<file path="src/rtl/imem_load_pkg.sv">
// Shared constants for the instruction-memory load arbiter: FSM state
// encodings, loader framing sizes and the instruction fetched while held.
package imem_load_pkg;

  localparam int LEN_BYTES      = 2;
  localparam int BYTES_PER_WORD = 4;

  localparam logic [31:0] NOP_INSTR = 32'h0000_0000;

  typedef logic [2:0] state_t;

  localparam state_t ST_RUN    = 3'd0;
  localparam state_t ST_LEN_LO = 3'd1;
  localparam state_t ST_LEN_HI = 3'd2;
  localparam state_t ST_DATA   = 3'd3;
  localparam state_t ST_FINISH = 3'd4;

endpackage

</file>
<file path="src/rtl/imem_load_arbiter_byte_word_assembler.sv">
// Packs a little-endian byte stream into 32-bit words. The completed word is
// presented combinationally in the same cycle as its last byte.
module byte_word_assembler
  import imem_load_pkg::*;
(
  input  logic        clock,
  input  logic        reset,
  input  logic        clear,
  input  logic        rx_valid,
  input  logic [7:0]  rx_byte,
  output logic [31:0] word,
  output logic        word_valid
);

  logic [1:0]  lane;
  logic [23:0] shift;

  always_ff @(posedge clock) begin
    if (reset || clear) begin
      lane  <= 2'd0;
      shift <= 24'd0;
    end else if (rx_valid) begin
      lane  <= lane + 2'd1;
      shift <= {rx_byte, shift[23:8]};
    end
  end

  // The oldest byte has drifted to the bottom, so byte k lands in bits [8k+7:8k].
  assign word       = {rx_byte, shift};
  assign word_valid = rx_valid && (lane == 2'(BYTES_PER_WORD - 1));

endmodule

</file>
<file path="src/rtl/imem_load_arbiter.sv">
// Shares the instruction memory between fetch (run mode) and a UART loader
// that writes a length-prefixed byte stream from word 0 upward.
module imem_load_arbiter
  import imem_load_pkg::*;
#(
  parameter int ADDR_W  = 14,
  parameter int TIMEOUT = 1_000_000
) (
  input  logic              clock,
  input  logic              reset,
  input  logic              load_start,
  input  logic              rx_valid,
  input  logic [7:0]        rx_byte,
  input  logic [ADDR_W-1:0] fetch_addr,
  input  logic [31:0]       mem_rdata,
  output logic [ADDR_W-1:0] mem_addr,
  output logic [31:0]       mem_wdata,
  output logic              mem_we,
  output logic [31:0]       instr,
  output logic              cpu_hold,
  output logic              load_done,
  output logic              load_err,
  output logic [ADDR_W:0]   words_loaded
);

  localparam int LEN_W  = 8 * LEN_BYTES;
  localparam int IDLE_W = $clog2(TIMEOUT + 1);

  state_t            state;
  logic [LEN_W-1:0]  len;
  logic [LEN_W-1:0]  len_rx;
  logic [IDLE_W-1:0] idle_cnt;
  logic              receiving;
  logic              idle_expired;
  logic              last_word;
  logic              in_data;
  logic [31:0]       word;
  logic              word_valid;

  assign in_data      = (state == ST_DATA);
  assign receiving    = (state == ST_LEN_LO) || (state == ST_LEN_HI) || in_data;
  assign idle_expired = receiving && !rx_valid && (idle_cnt == IDLE_W'(TIMEOUT - 1));
  assign len_rx       = {rx_byte, len[7:0]};
  assign last_word    = (32'(words_loaded) + 32'd1) == 32'(len);

  // Leaving DATA for any reason drops a partially assembled word.
  byte_word_assembler u_asm (
    .clock      (clock),
    .reset      (reset),
    .clear      (!in_data),
    .rx_valid   (rx_valid && in_data),
    .rx_byte    (rx_byte),
    .word       (word),
    .word_valid (word_valid)
  );

  always_ff @(posedge clock) begin
    if (reset) begin
      state        <= ST_RUN;
      len          <= '0;
      idle_cnt     <= '0;
      words_loaded <= '0;
      mem_wdata    <= 32'd0;
      mem_we       <= 1'b0;
      load_err     <= 1'b0;
    end else begin
      mem_we   <= word_valid;
      load_err <= 1'b0;
      if (word_valid) mem_wdata <= word;
      if (mem_we) words_loaded <= words_loaded + 1'b1;

      if (!receiving || rx_valid) idle_cnt <= '0;
      else                        idle_cnt <= idle_cnt + 1'b1;

      if (idle_expired) begin
        state    <= ST_RUN;
        load_err <= 1'b1;
      end else begin
        case (state)
          ST_RUN: begin
            if (load_start) begin
              state        <= ST_LEN_LO;
              words_loaded <= '0;
            end
          end
          ST_LEN_LO: begin
            if (rx_valid) begin
              len[7:0] <= rx_byte;
              state    <= ST_LEN_HI;
            end
          end
          ST_LEN_HI: begin
            if (rx_valid) begin
              len <= len_rx;
              // Capping N at the memory depth is what keeps the write index from wrapping.
              if (32'(len_rx) > (32'd1 << ADDR_W)) begin
                state    <= ST_RUN;
                load_err <= 1'b1;
              end else if (len_rx == '0) begin
                state <= ST_FINISH;
              end else begin
                state <= ST_DATA;
              end
            end
          end
          ST_DATA: begin
            if (mem_we && last_word) state <= ST_FINISH;
          end
          ST_FINISH: state <= ST_RUN;
          default:   state <= ST_RUN;
        endcase
      end
    end
  end

  assign cpu_hold  = (state != ST_RUN);
  assign load_done = (state == ST_FINISH);
  assign mem_addr  = cpu_hold ? words_loaded[ADDR_W-1:0] : fetch_addr;
  assign instr     = cpu_hold ? NOP_INSTR : mem_rdata;

endmodule

</file>
<file path="config.mk">
export PLATFORM = ihp-sg13g2
export DESIGN_NAME = imem_load_arbiter
export DESIGN_NICKNAME = d
export VERILOG_FILES = /design/src/rtl/imem_load_pkg.sv /design/src/rtl/imem_load_arbiter_byte_word_assembler.sv /design/src/rtl/imem_load_arbiter.sv
export SDC_FILE = /design/constraint.sdc
export NUM_CORES = 1
export LEC_CHECK = 0
export BUFFER_PORTS_ARGS = -buffer_cell sg13g2_buf_2
export CORE_AREA = 35 35 203 206
export DETAILED_ROUTE_END_ITERATION = 6
export DIE_AREA = 0 0 238 241
export SLEW_MARGIN = 20
export SYNTH_ARGS = -nofsm -noshare
export SYNTH_HDL_FRONTEND = slang
export SYNTH_HIERARCHICAL = 1
export SYNTH_SLANG_ARGS = --single-unit
</file>
<file path="constraint.sdc">
create_clock -name clock -period 2.1 [get_ports clock]
set_clock_uncertainty 0.15 [all_clocks]
set_input_delay 0.21 -clock clock [delete_from_list [all_inputs] [get_ports clock]]
set_output_delay 0.21 -clock clock [all_outputs]
set_load 0.05 [all_outputs]
</file>
Word level (Yosys, flattened, before mapping)
Cells that the tools add are included.
- $lt $le $gt $ge: 1
- equality and inequality tests: 11
- bitwise logic cells: 2
- add/subtract/negate cells: 4
- mux-type cells: 19
- reduce and logical (&&, ||, !) cells: 20
- operator list (cell ; count):
    15-bit 2-to-1 mux ; 4
    32-bit 2-to-1 mux ; 1
    20-bit by 1-bit adder with 20-bit output, second input constant ; 1
    20-bit equality test, second input constant ; 1
    3-bit 2-to-1 mux ; 6
    15-bit by 1-bit adder with 16-bit output, second input constant ; 1
    16-bit equality test ; 1
    16-bit by 15-bit greater-than comparator with 1-bit output, second input constant ; 1
    16-bit zero test ; 1
    8-bit case mux with 2 select lines ; 1
    15-bit by 1-bit adder with 15-bit output, second input constant ; 1
    14-bit 2-to-1 mux ; 1
    3-bit case mux with 4 select lines ; 1
    8-bit 2-to-1 mux ; 1
    4-bit AND reduction ; 2
    3-bit by 2-bit equality test with 1-bit output, second input constant ; 2
    2-bit inequality test, second input constant ; 3
    1-bit logical AND ; 5
    1-bit logical OR ; 4
    1-bit 2-to-1 mux ; 4
    2-bit OR reduction ; 2
    3-bit by 1-bit equality test with 1-bit output, second input constant ; 1
    3-bit equality test, second input constant ; 1
    1-bit zero test ; 3
    7 further kinds ; 8
- output and inout port bits: 97
- word-level logic and storage cells: 67
- register bits: 114
- input port bits: 58

Longest topological paths before layout
Gate-level depths: netlist (run 1).
- depth after elaboration: 7
- depth in mapped cells: 10
- mapped depth without buffers: 7

Cells and area by module
The synthesis (run 1) kept the hierarchy.
- by module, submodules not included (module ; seq. area each (um2) ; instances ; cells an instance ; area each (um2)):
    imem_load_arbiter ; 4311.0 ; 1 ; 595 ; 9331.3
    byte_word_assembler ; 1273.7 ; 1 ; 123 ; 2335.1

Worst setup path after synthesis (run 1)
Ideal clock, no wire load.
- path kind: register to register
- start: register words_loaded[6]
- end: register state[2]
- library setup time: 0.120 ns
- period minus slack after synthesis: 1.833 ns
- arrival: 1.562 ns
- stages on the path, launching flop included: 11
- data required time: 1.830 ns
- slack: 0.267 ns
- buffers on the path: 3
- path through: dfrbpq_1 -> buf_8 -> nand4_1 -> buf_4 -> nor4_2 -> xnor2_1 -> and4_1 -> nand4_1 -> buf_4 -> o21ai_1 -> and4_1
- longest elaborated chain between the ends: 5
- ends and longest elaborated chain (what ; line ; source):
    from (decl) ; imem_load_arbiter.sv:23 ; output logic [ADDR_W:0] words_loaded
    from (signal assigned) ; imem_load_arbiter.sv:70 ; if (mem_we) words_loaded <= words_loaded + 1'b1;
    15-bit by 1-bit adder with 16-bit output ; imem_load_arbiter.sv:44 ; assign last_word = (32'(words_loaded) + 32'd1) == 32'(len);
    16-bit equality test ; imem_load_arbiter.sv:44 ;
    1-bit logical AND ; imem_load_arbiter.sv:107 ; if (mem_we && last_word) state <= ST_FINISH;
    2-bit by 1-bit inequality test with 1-bit output (no line) ; -- ;
    4-bit AND reduction (no line) ; -- ;
    to (signal assigned) ; imem_load_arbiter.sv:107 ;
    to (signal assigned) ; imem_load_arbiter.sv:109 ; ST_FINISH: state <= ST_RUN;
    to (signal assigned) ; imem_load_arbiter.sv:110 ; default: state <= ST_RUN;
    to (decl) ; imem_load_arbiter.sv:29 ; state_t state;
No other way between the ends.
A chain may end at the register's enable or synchronous reset.

==> impl_metrics.tcl, run 1 <==
set metrics [dict create \
    clk_path_buf_depth 3 \
    drc_errors 0 \
    worst_path_max_delay_cell "dfrbpq_1" \
    p_sw_mw 2.285 \
    seq_power_share_pct 38.0 \
    ctsRootBufferMaster "buf_8" \
    drv_cap 0 \
    start_kind "flip-flop" \
    cts_sinks 114 \
    drv_fanout 1 \
    drtAntennaViolNets 0 \
    arrival_ns 2.01 \
    die-height_um 241 \
    vias 5453 \
    nWellTaps 0 \
    tightest_slew_ns 0.3397 \
    antenna_found_initial 0 \
    final_cell_mix "160 x buf_2, 114 x dfrbpq_1, 114 x tiehi, 97 x nand2_1, 60 x nand2b_1" \
    finalSetupViolCount 0 \
    die_w_um 238 \
    synth_seq_cells 114 \
    yosys_warnings 4 \
    dp_worst_setup_slack_ns 0.2031 \
    nFillCells 1591 \
    finalPower_mw 8.263 \
    synth.yosys.seq_area_share_pct 47.87 \
    combPwrFrac_pct 23.8 \
    path_cells "nand4_1 -> buf_1 -> nor2_2 -> a22oi_1 -> nor4_1 -> nand4_1 -> buf_1 -> o21ai_1 -> o21ai_1" \
    post_dp_cell_area_sq_um 13480 \
    p_leak_nw 873.7 \
    drive_gt1_share_pct 22.61 \
    cts_buffers 49 \
    netlist_area_sq_um 11670 \
    fin_cells 1048 \
    min_path_type "in -> reg" \
    grt_pass1_vias 5582 \
    rsz0062_at_grt "no" \
    grt_util_all_layers_pct 6.096 \
    pwr-share-clk_pct 38.2 \
    finalHoldViolations 0 \
    avgSynthCellArea_sq_um 16.25 \
    finish.net_count 1094 \
    place_inst 976 \
    critical_path_class "reg -> reg" \
    pin_count 155 \
    worst_path_largest_cell_delay_ns 0.25 \
    power_density_nw_per_um2 543.4 \
    endpoint_kind "flip-flop" \
    max-vdd-ir-drop_mv 14.38 \
    use_metal4_pct 0.05996 \
    grt_use_metal3_pct 10.72 \
    cp.required_ns 2.19 \
    outcome "complete, but fails checks" \
    diodes 0 \
    wl_per_cell_um 25.59 \
    rows 44 \
    fin_util_pct 54.57 \
    drv_slew 0 \
    wl_mm 26.82 \
    overflow 0 \
    holdWs_ns 0.01822 \
    use_metal2_pct 13.93 \
    start_util_pct 41.87 \
    final_area_sq_um 15200 \
    area_growth_pct 30.33 \
    cp_max_fo 8 \
    drt_iter0_markers 241 \
    grt_max_degree 17 \
    internal_power_mw 5.977 \
    port_buffers 154 \
    clk_pin_slew_ns 0.02 \
    register_area_sq_um 5585 \
    finalSetupTns_ns 0 \
    syn_inst 718 \
    relSlewSlack_pct 86.45 \
    routabilityCongestion 0.6090 \
    vias_per_cell 5.203 \
    hpwl_mm 21.14 \
    synth_cell_types 36 \
    first_pass_iters 4 \
    violations "max-fanout violations" \
    htree_num_levels 5 \
    multi_input_area_sq_um 5182 \
    min_period_ns 1.925 \
    clk_latency_ns 0.36 \
    final_common_cell "buf_2" \
    max_clock_freq_mhz 519.4 \
    fin_crit_sh_pct 91.67 \
    setup_ws_ns 0.1749 \
    core_region_area_sq_um 27860 \
    die_area_sq_um 57360 \
    cts_tree "built" \
    grt_pass1_wl_mm 39.91 \
    gr-max-usage-layer "Metal2" \
    swShare_pct 27.65 \
]
cell families (layout without fill, tap and decap cells):
logic type / Yosys count / count (layout) / synth area share, %
AND/OR/NAND/NOR: 345 / 345 / 25.99
AO/OA/AOI/OAI: 116 / 116 / 10.15
flip-flops: 114 / 114 / 47.87
buffers and inverters: 78 / 296 / 7.590
XOR/XNOR: 50 / 50 / 6.221
multiplexers: 13 / 13 / 2.053
other: 2 / 114 / 0.1244
layer usage:
metal,wire [um],vias to the layer above
Metal4,338,0
Metal5,0,-
Metal3,12970,66
Metal1,-,3001
Metal2,13510,2386
synthesized netlist by cell type, drive strengths merged:
cell | n | area [sq um]
and2 | 45 | 408.2
tiehi | 2 | 14.52
nand2b | 60 | 544.3
nand2 | 97 | 704.0
nor2 | 58 | 431.8
a22oi | 4 | 43.39
and3 | 14 | 177.8
xnor2 | 31 | 450.0
dfrbpq | 114 | 5585
or2 | 3 | 29.03
a21o | 3 | 38.10
and4 | 3 | 43.55
or3 | 4 | 52.62
or4 | 1 | 14.52
nor4 | 13 | 174.2
nand3 | 16 | 145.2
inv | 13 | 70.76
mux2 | 13 | 239.5
nor2b | 10 | 90.72
nor3 | 7 | 63.50
buf | 65 | 814.7
xor2 | 19 | 275.8
a21oi | 77 | 796.5
o21ai | 29 | 263.1
nand4 | 14 | 152.4
a221oi | 3 | 43.55
layout make-up:
class                   count  share of cell area, %
tie cells                 114                  5.442
inverters                  13                 0.4654
clock buffers              49                  9.893
repair buffers            220                  12.89
clock inverters            14                 0.5012
multi-input cells         524                  34.08
flip-flops and latches    114                  36.73
state kept, by name (all words and copies together), names as in the netlist:
register      count
u_asm/shift      24
u_asm/lane        2
idle_cnt         20
mem_we            1
load_err          1
mem_wdata        32
state             3
len              16
words_loaded     15
what timing repair did:
item | in CTS | in global routing
setup buffers | 0 | 1
hold buffers | 8 | 0
hold endpoints to repair | 24 | 0
gates resized for setup | 0 | 1
setup endpoints to repair | 0 | 25
worst max-delay path: cells and delay by family (launching register included):
kind | cells | cell delay [ns]
AOI/OAI and AO/OA | 3 | 0.30
buffers and inverters | 2 | 0.39
DFF | 1 | 0.25
and+or+nand+nor | 4 | 0.72
power by group through the flow:
stage	sequential, mW	combinational (mW)	clock, mW
detailed placement	3.16	1.95	0
floorplan	3.12	1.47	0
finish	3.14	1.96	3.16
global route	3.15	2.10	3.32
global placement	3.16	1.94	0
CTS	3.14	1.96	3.20
final timing paths:
path	to	slack, ns	from	cells past startpoint
worst max register to register	len[1]$_SDFFE_PP0P_	0.17	words_loaded[5]$_SDFF_PP0_	9
worst max-delay path	len[1]$_SDFFE_PP0P_	0.17	words_loaded[5]$_SDFF_PP0_	9
worst min register to register	mem_wdata[3]$_SDFFE_PP0P_	0.15	u_asm/shift[3]$_SDFFE_PP0P_	2
worst min-delay path	load_err$_SDFF_PP0_	0.02	rx_valid	5
(Power assumes the default switching activity.)
==> run 2, diff against run 1 <==
--- a/config.mk
+++ b/config.mk
@@ -6,11 +6,10 @@
 export NUM_CORES = 1
 export LEC_CHECK = 0
 export BUFFER_PORTS_ARGS = -buffer_cell sg13g2_buf_2
-export CORE_AREA = 35 35 203 206
+export CORE_AREA = 35 35 198 201
 export DETAILED_ROUTE_END_ITERATION = 6
-export DIE_AREA = 0 0 238 241
+export DIE_AREA = 0 0 233 236
 export SLEW_MARGIN = 20
 export SYNTH_ARGS = -nofsm -noshare
 export SYNTH_HDL_FRONTEND = slang
-export SYNTH_HIERARCHICAL = 1
 export SYNTH_SLANG_ARGS = --single-unit
==> run 2 against run 1 <==
The run still ends with max-fanout violations unresolved. Sequential power decreased by 4%. Non-clock buffer count increased by 3. Sequential cell count unchanged. Largest power group unchanged. Critical endpoint is now instr[29]. Global-route usage increased by 0.18 points. Die area decreased by 4.1%. Cell area decreased by 1.4%. Worst hold slack improved by 0.12 ns.
==> impl_metrics.tcl, run 2 <==
set metrics [dict create \
    core_region_area_sq_um 26450 \
    vias 5333 \
    p_sw_mw 1.401 \
    synth_flop_cell "dfrbpq_1" \
    yosys_warnings 1 \
    drtAntennaViolNets 0 \
    grt_max_degree 17 \
    final_area_sq_um 14990 \
    yosys-top-cells-count "114 x dfrbpq_1, 100 x nand2_1, 76 x nor2_1" \
    worstSetupPathDepth 6 \
    avgSynthCellArea_sq_um 16.00 \
    reg2reg_depth 7 \
    port_buffers 154 \
    violations "max-fanout violations" \
    grt_pass1_wl_mm 38.80 \
    cp_num_buf_inv 4 \
    area_growth_pct 36.15 \
    tightest_slew_ns 0.5232 \
    wl_per_cell_um 25.28 \
    post_dp_cell_area_sq_um 13230 \
    worst_path_max_delay_cell "nor3_1" \
    wl_mm 26.06 \
    rows 43 \
    drv_slew 0 \
    cts_buffers 49 \
    top_regs "mem_wdata x32, u_asm.shift x24, idle_cnt x20" \
    fin_cells 1031 \
    cts_sinks 114 \
    r2r-end "state[1]$_SDFFE_PP0P_" \
    clk_latency_ns 0.37 \
    largest_reg_flops 32 \
    seq_power_share_pct 43.4 \
    routabilityCongestion 0.5601 \
    synth_area_leaders "dfrbpq_1 51%, nand2_1 6.6%, a21oi_1 6.0%" \
    grt_util_all_layers_pct 6.275 \
    cpLargestDelayFamily "buffers and inverters" \
    start_kind "flip-flop" \
    r2r_slack_ns 0.20 \
    final_cell_mix "154 x buf_2, 114 x dfrbpq_1, 114 x tiehi, 100 x nand2_1, 76 x nor2_1" \
    critical_path_class "reg -> out" \
    crit_end "instr[29]" \
    final_common_cell "buf_2" \
    endpoint_kind "output port" \
    synth_top_area_share_pct 50.74 \
    nWellTaps 0 \
    cp_common_cell "buf_1" \
    synth_cell_types 36 \
    fin_crit_sh_pct 92.64 \
    drc_errors 0 \
    outcome "complete, but fails checks" \
    place_inst 957 \
    drv_fanout 1 \
    internal_power_mw 5.510 \
    cp.required_ns 1.74 \
    diodes 0 \
    swShare_pct 20.27 \
    startpoint "state[2]$_SDFFE_PP0P_" \
    max-vdd-ir-drop_mv 5.133 \
    finalHoldViolations 0 \
    die_area_sq_um 54990 \
    cts_tree "built" \
    min_period_ns 1.945 \
    min_path_type "reg -> reg" \
    nFillCells 1479 \
    regMostFlops "mem_wdata" \
    max_clock_freq_mhz 514.0 \
    cts_hold_buf 11 \
    htree_num_levels 5 \
    relSlewSlack_pct 79.13 \
    drive_gt1_share_pct 20.66 \
    rsz0062_at_grt "no" \
    overflow 0 \
    finalSetupTns_ns 0 \
    p_leak_nw 803.1 \
    grt_pass1_vias 5462 \
    clk_path_buf_depth 3 \
    pin_count 155 \
    ctsRootBufferMaster "buf_8" \
    die_w_um 233 \
    first_pass_iters 4 \
    timing.rr.start "words_loaded[6]$_SDFF_PP0_" \
    holdWs_ns 0.1413 \
    start_util_pct 41.61 \
    drv_cap 0 \
    worst_path_largest_cell_delay_ns 0.28 \
    yosysMostFrequentCell "dfrbpq_1" \
    die-height_um 236 \
    hpwl_mm 20.62 \
    arrival_ns 1.59 \
    drt_iter0_markers 233 \
    path_cells "nor3_1 -> buf_8 -> buf_1 -> buf_1 -> and2_1 -> buf_2" \
    power_density_nw_per_um2 461.2 \
    synth.yosys.seq_area_share_pct 50.74 \
    vias_per_cell 5.173 \
    cts_setup_buffers 0 \
    cts_resized 0 \
    combPwrFrac_pct 10.8 \
    pwr-share-clk_pct 45.9 \
    finish.net_count 1077 \
    synth_area_leader_cell "dfrbpq_1" \
    netlist_area_sq_um 11010 \
    clk_pin_slew_ns 0.02 \
    syn_inst 688 \
    cp_max_fo 8 \
    antenna_found_initial 0 \
    finalSetupViolCount 0 \
    synth_seq_cells 114 \
]
-- run 2: cell count changes after synthesis, sizes merged, moves of 4 or more --
cell / delta
nand2b: -53
nor2b: +28
o21ai: -19
nor2: +18
and3: -13
buf: -9
mux2: +9
nand3: -6
nand3b: +5
nand2: +4
nor3: +4
or2: +4
-- run 2: metal layers --
metal | vias to the layer above | routed length [um] | GRT usage (%) | part of all wire, %
Metal1 | 2913 | - | - | -
Metal2 | 2363 | 14870 | 16.13 | 57
Metal3 | 57 | 10880 | 9.618 | 42
Metal4 | 0 | 312 | 0.06281 | 1.2
Metal5 | - | 0 | 0 | 0
-- run 2: power by group through the flow --
stage / Clock, mW / Sequential, mW / Combinational [mW]
floorplan: 0 / 3.01 / 0.503
global placement: 0 / 3.02 / 0.732
detailed placement: 0 / 3.02 / 0.732
CTS: 3.20 / 3.00 / 0.748
global route: 3.33 / 3.00 / 0.795
finish: 3.17 / 3.00 / 0.744
-- run 2: kinds of logic after synthesis --
group	after synthesis	synth area share, %
AOI/OAI and AO/OA	94	8.193
xor gates and xnor gates	49	6.462
buffers and inverters	72	4.764
DFF	114	50.74
muxes	22	3.627
other	1	0.06594
and+or+nand+nor	336	26.15
-- run 2: worst register-to-register path, stage by stage (launching register included) --
cell and delay [ns]:
dfrbpq_1 0.26, nand4_1 0.37, nor3_2 0.30, nand2_1 0.10, a221oi_1 0.15, nand4_1 0.17
o21ai_1 0.17, a221oi_1 0.09
-- run 2: worst min path at each step --
stage | depth (start not counted) | from | end
after global placement | 2 | u_asm.shift[7]$_SDFFE_PP0P_ | mem_wdata[7]$_SDFFE_PP0P_
after global routing | 2 | mem_wdata[11]$_SDFFE_PP0P_ | mem_wdata[11]$_SDFFE_PP0P_
final | 2 | mem_wdata[29]$_SDFFE_PP0P_ | mem_wdata[29]$_SDFFE_PP0P_
after detailed placement | 2 | u_asm.shift[2]$_SDFFE_PP0P_ | mem_wdata[2]$_SDFFE_PP0P_
after CTS | 2 | mem_wdata[0]$_SDFFE_PP0P_ | mem_wdata[0]$_SDFFE_PP0P_
after floorplan | 2 | u_asm.shift[0]$_SDFFE_PP0P_ | mem_wdata[0]$_SDFFE_PP0P_
-- run 2: stage by stage --
step	total power, mW	utilization (%)	worst slack, ns
final	6.912	56.66	0.1546
after global routing	7.121	56.66	0.02218
after CTS	6.946	56.66	0.1169
after detailed placement	3.752	50.00	0.2213
after global placement	3.752	50.00	0.2894
after floorplan	3.514	-	0.3442
-- run 2: layout make-up --
class	count	area [sq um]	area share, %
timing repair buffer	223	2014	13.44
clock buffer	49	1504	10.04
tie	114	827.4	5.521
multi-input combinational	501	4890	32.63
clock inverter	14	76.20	0.5085
inverter	16	88.91	0.5933
sequential	114	5585	37.27
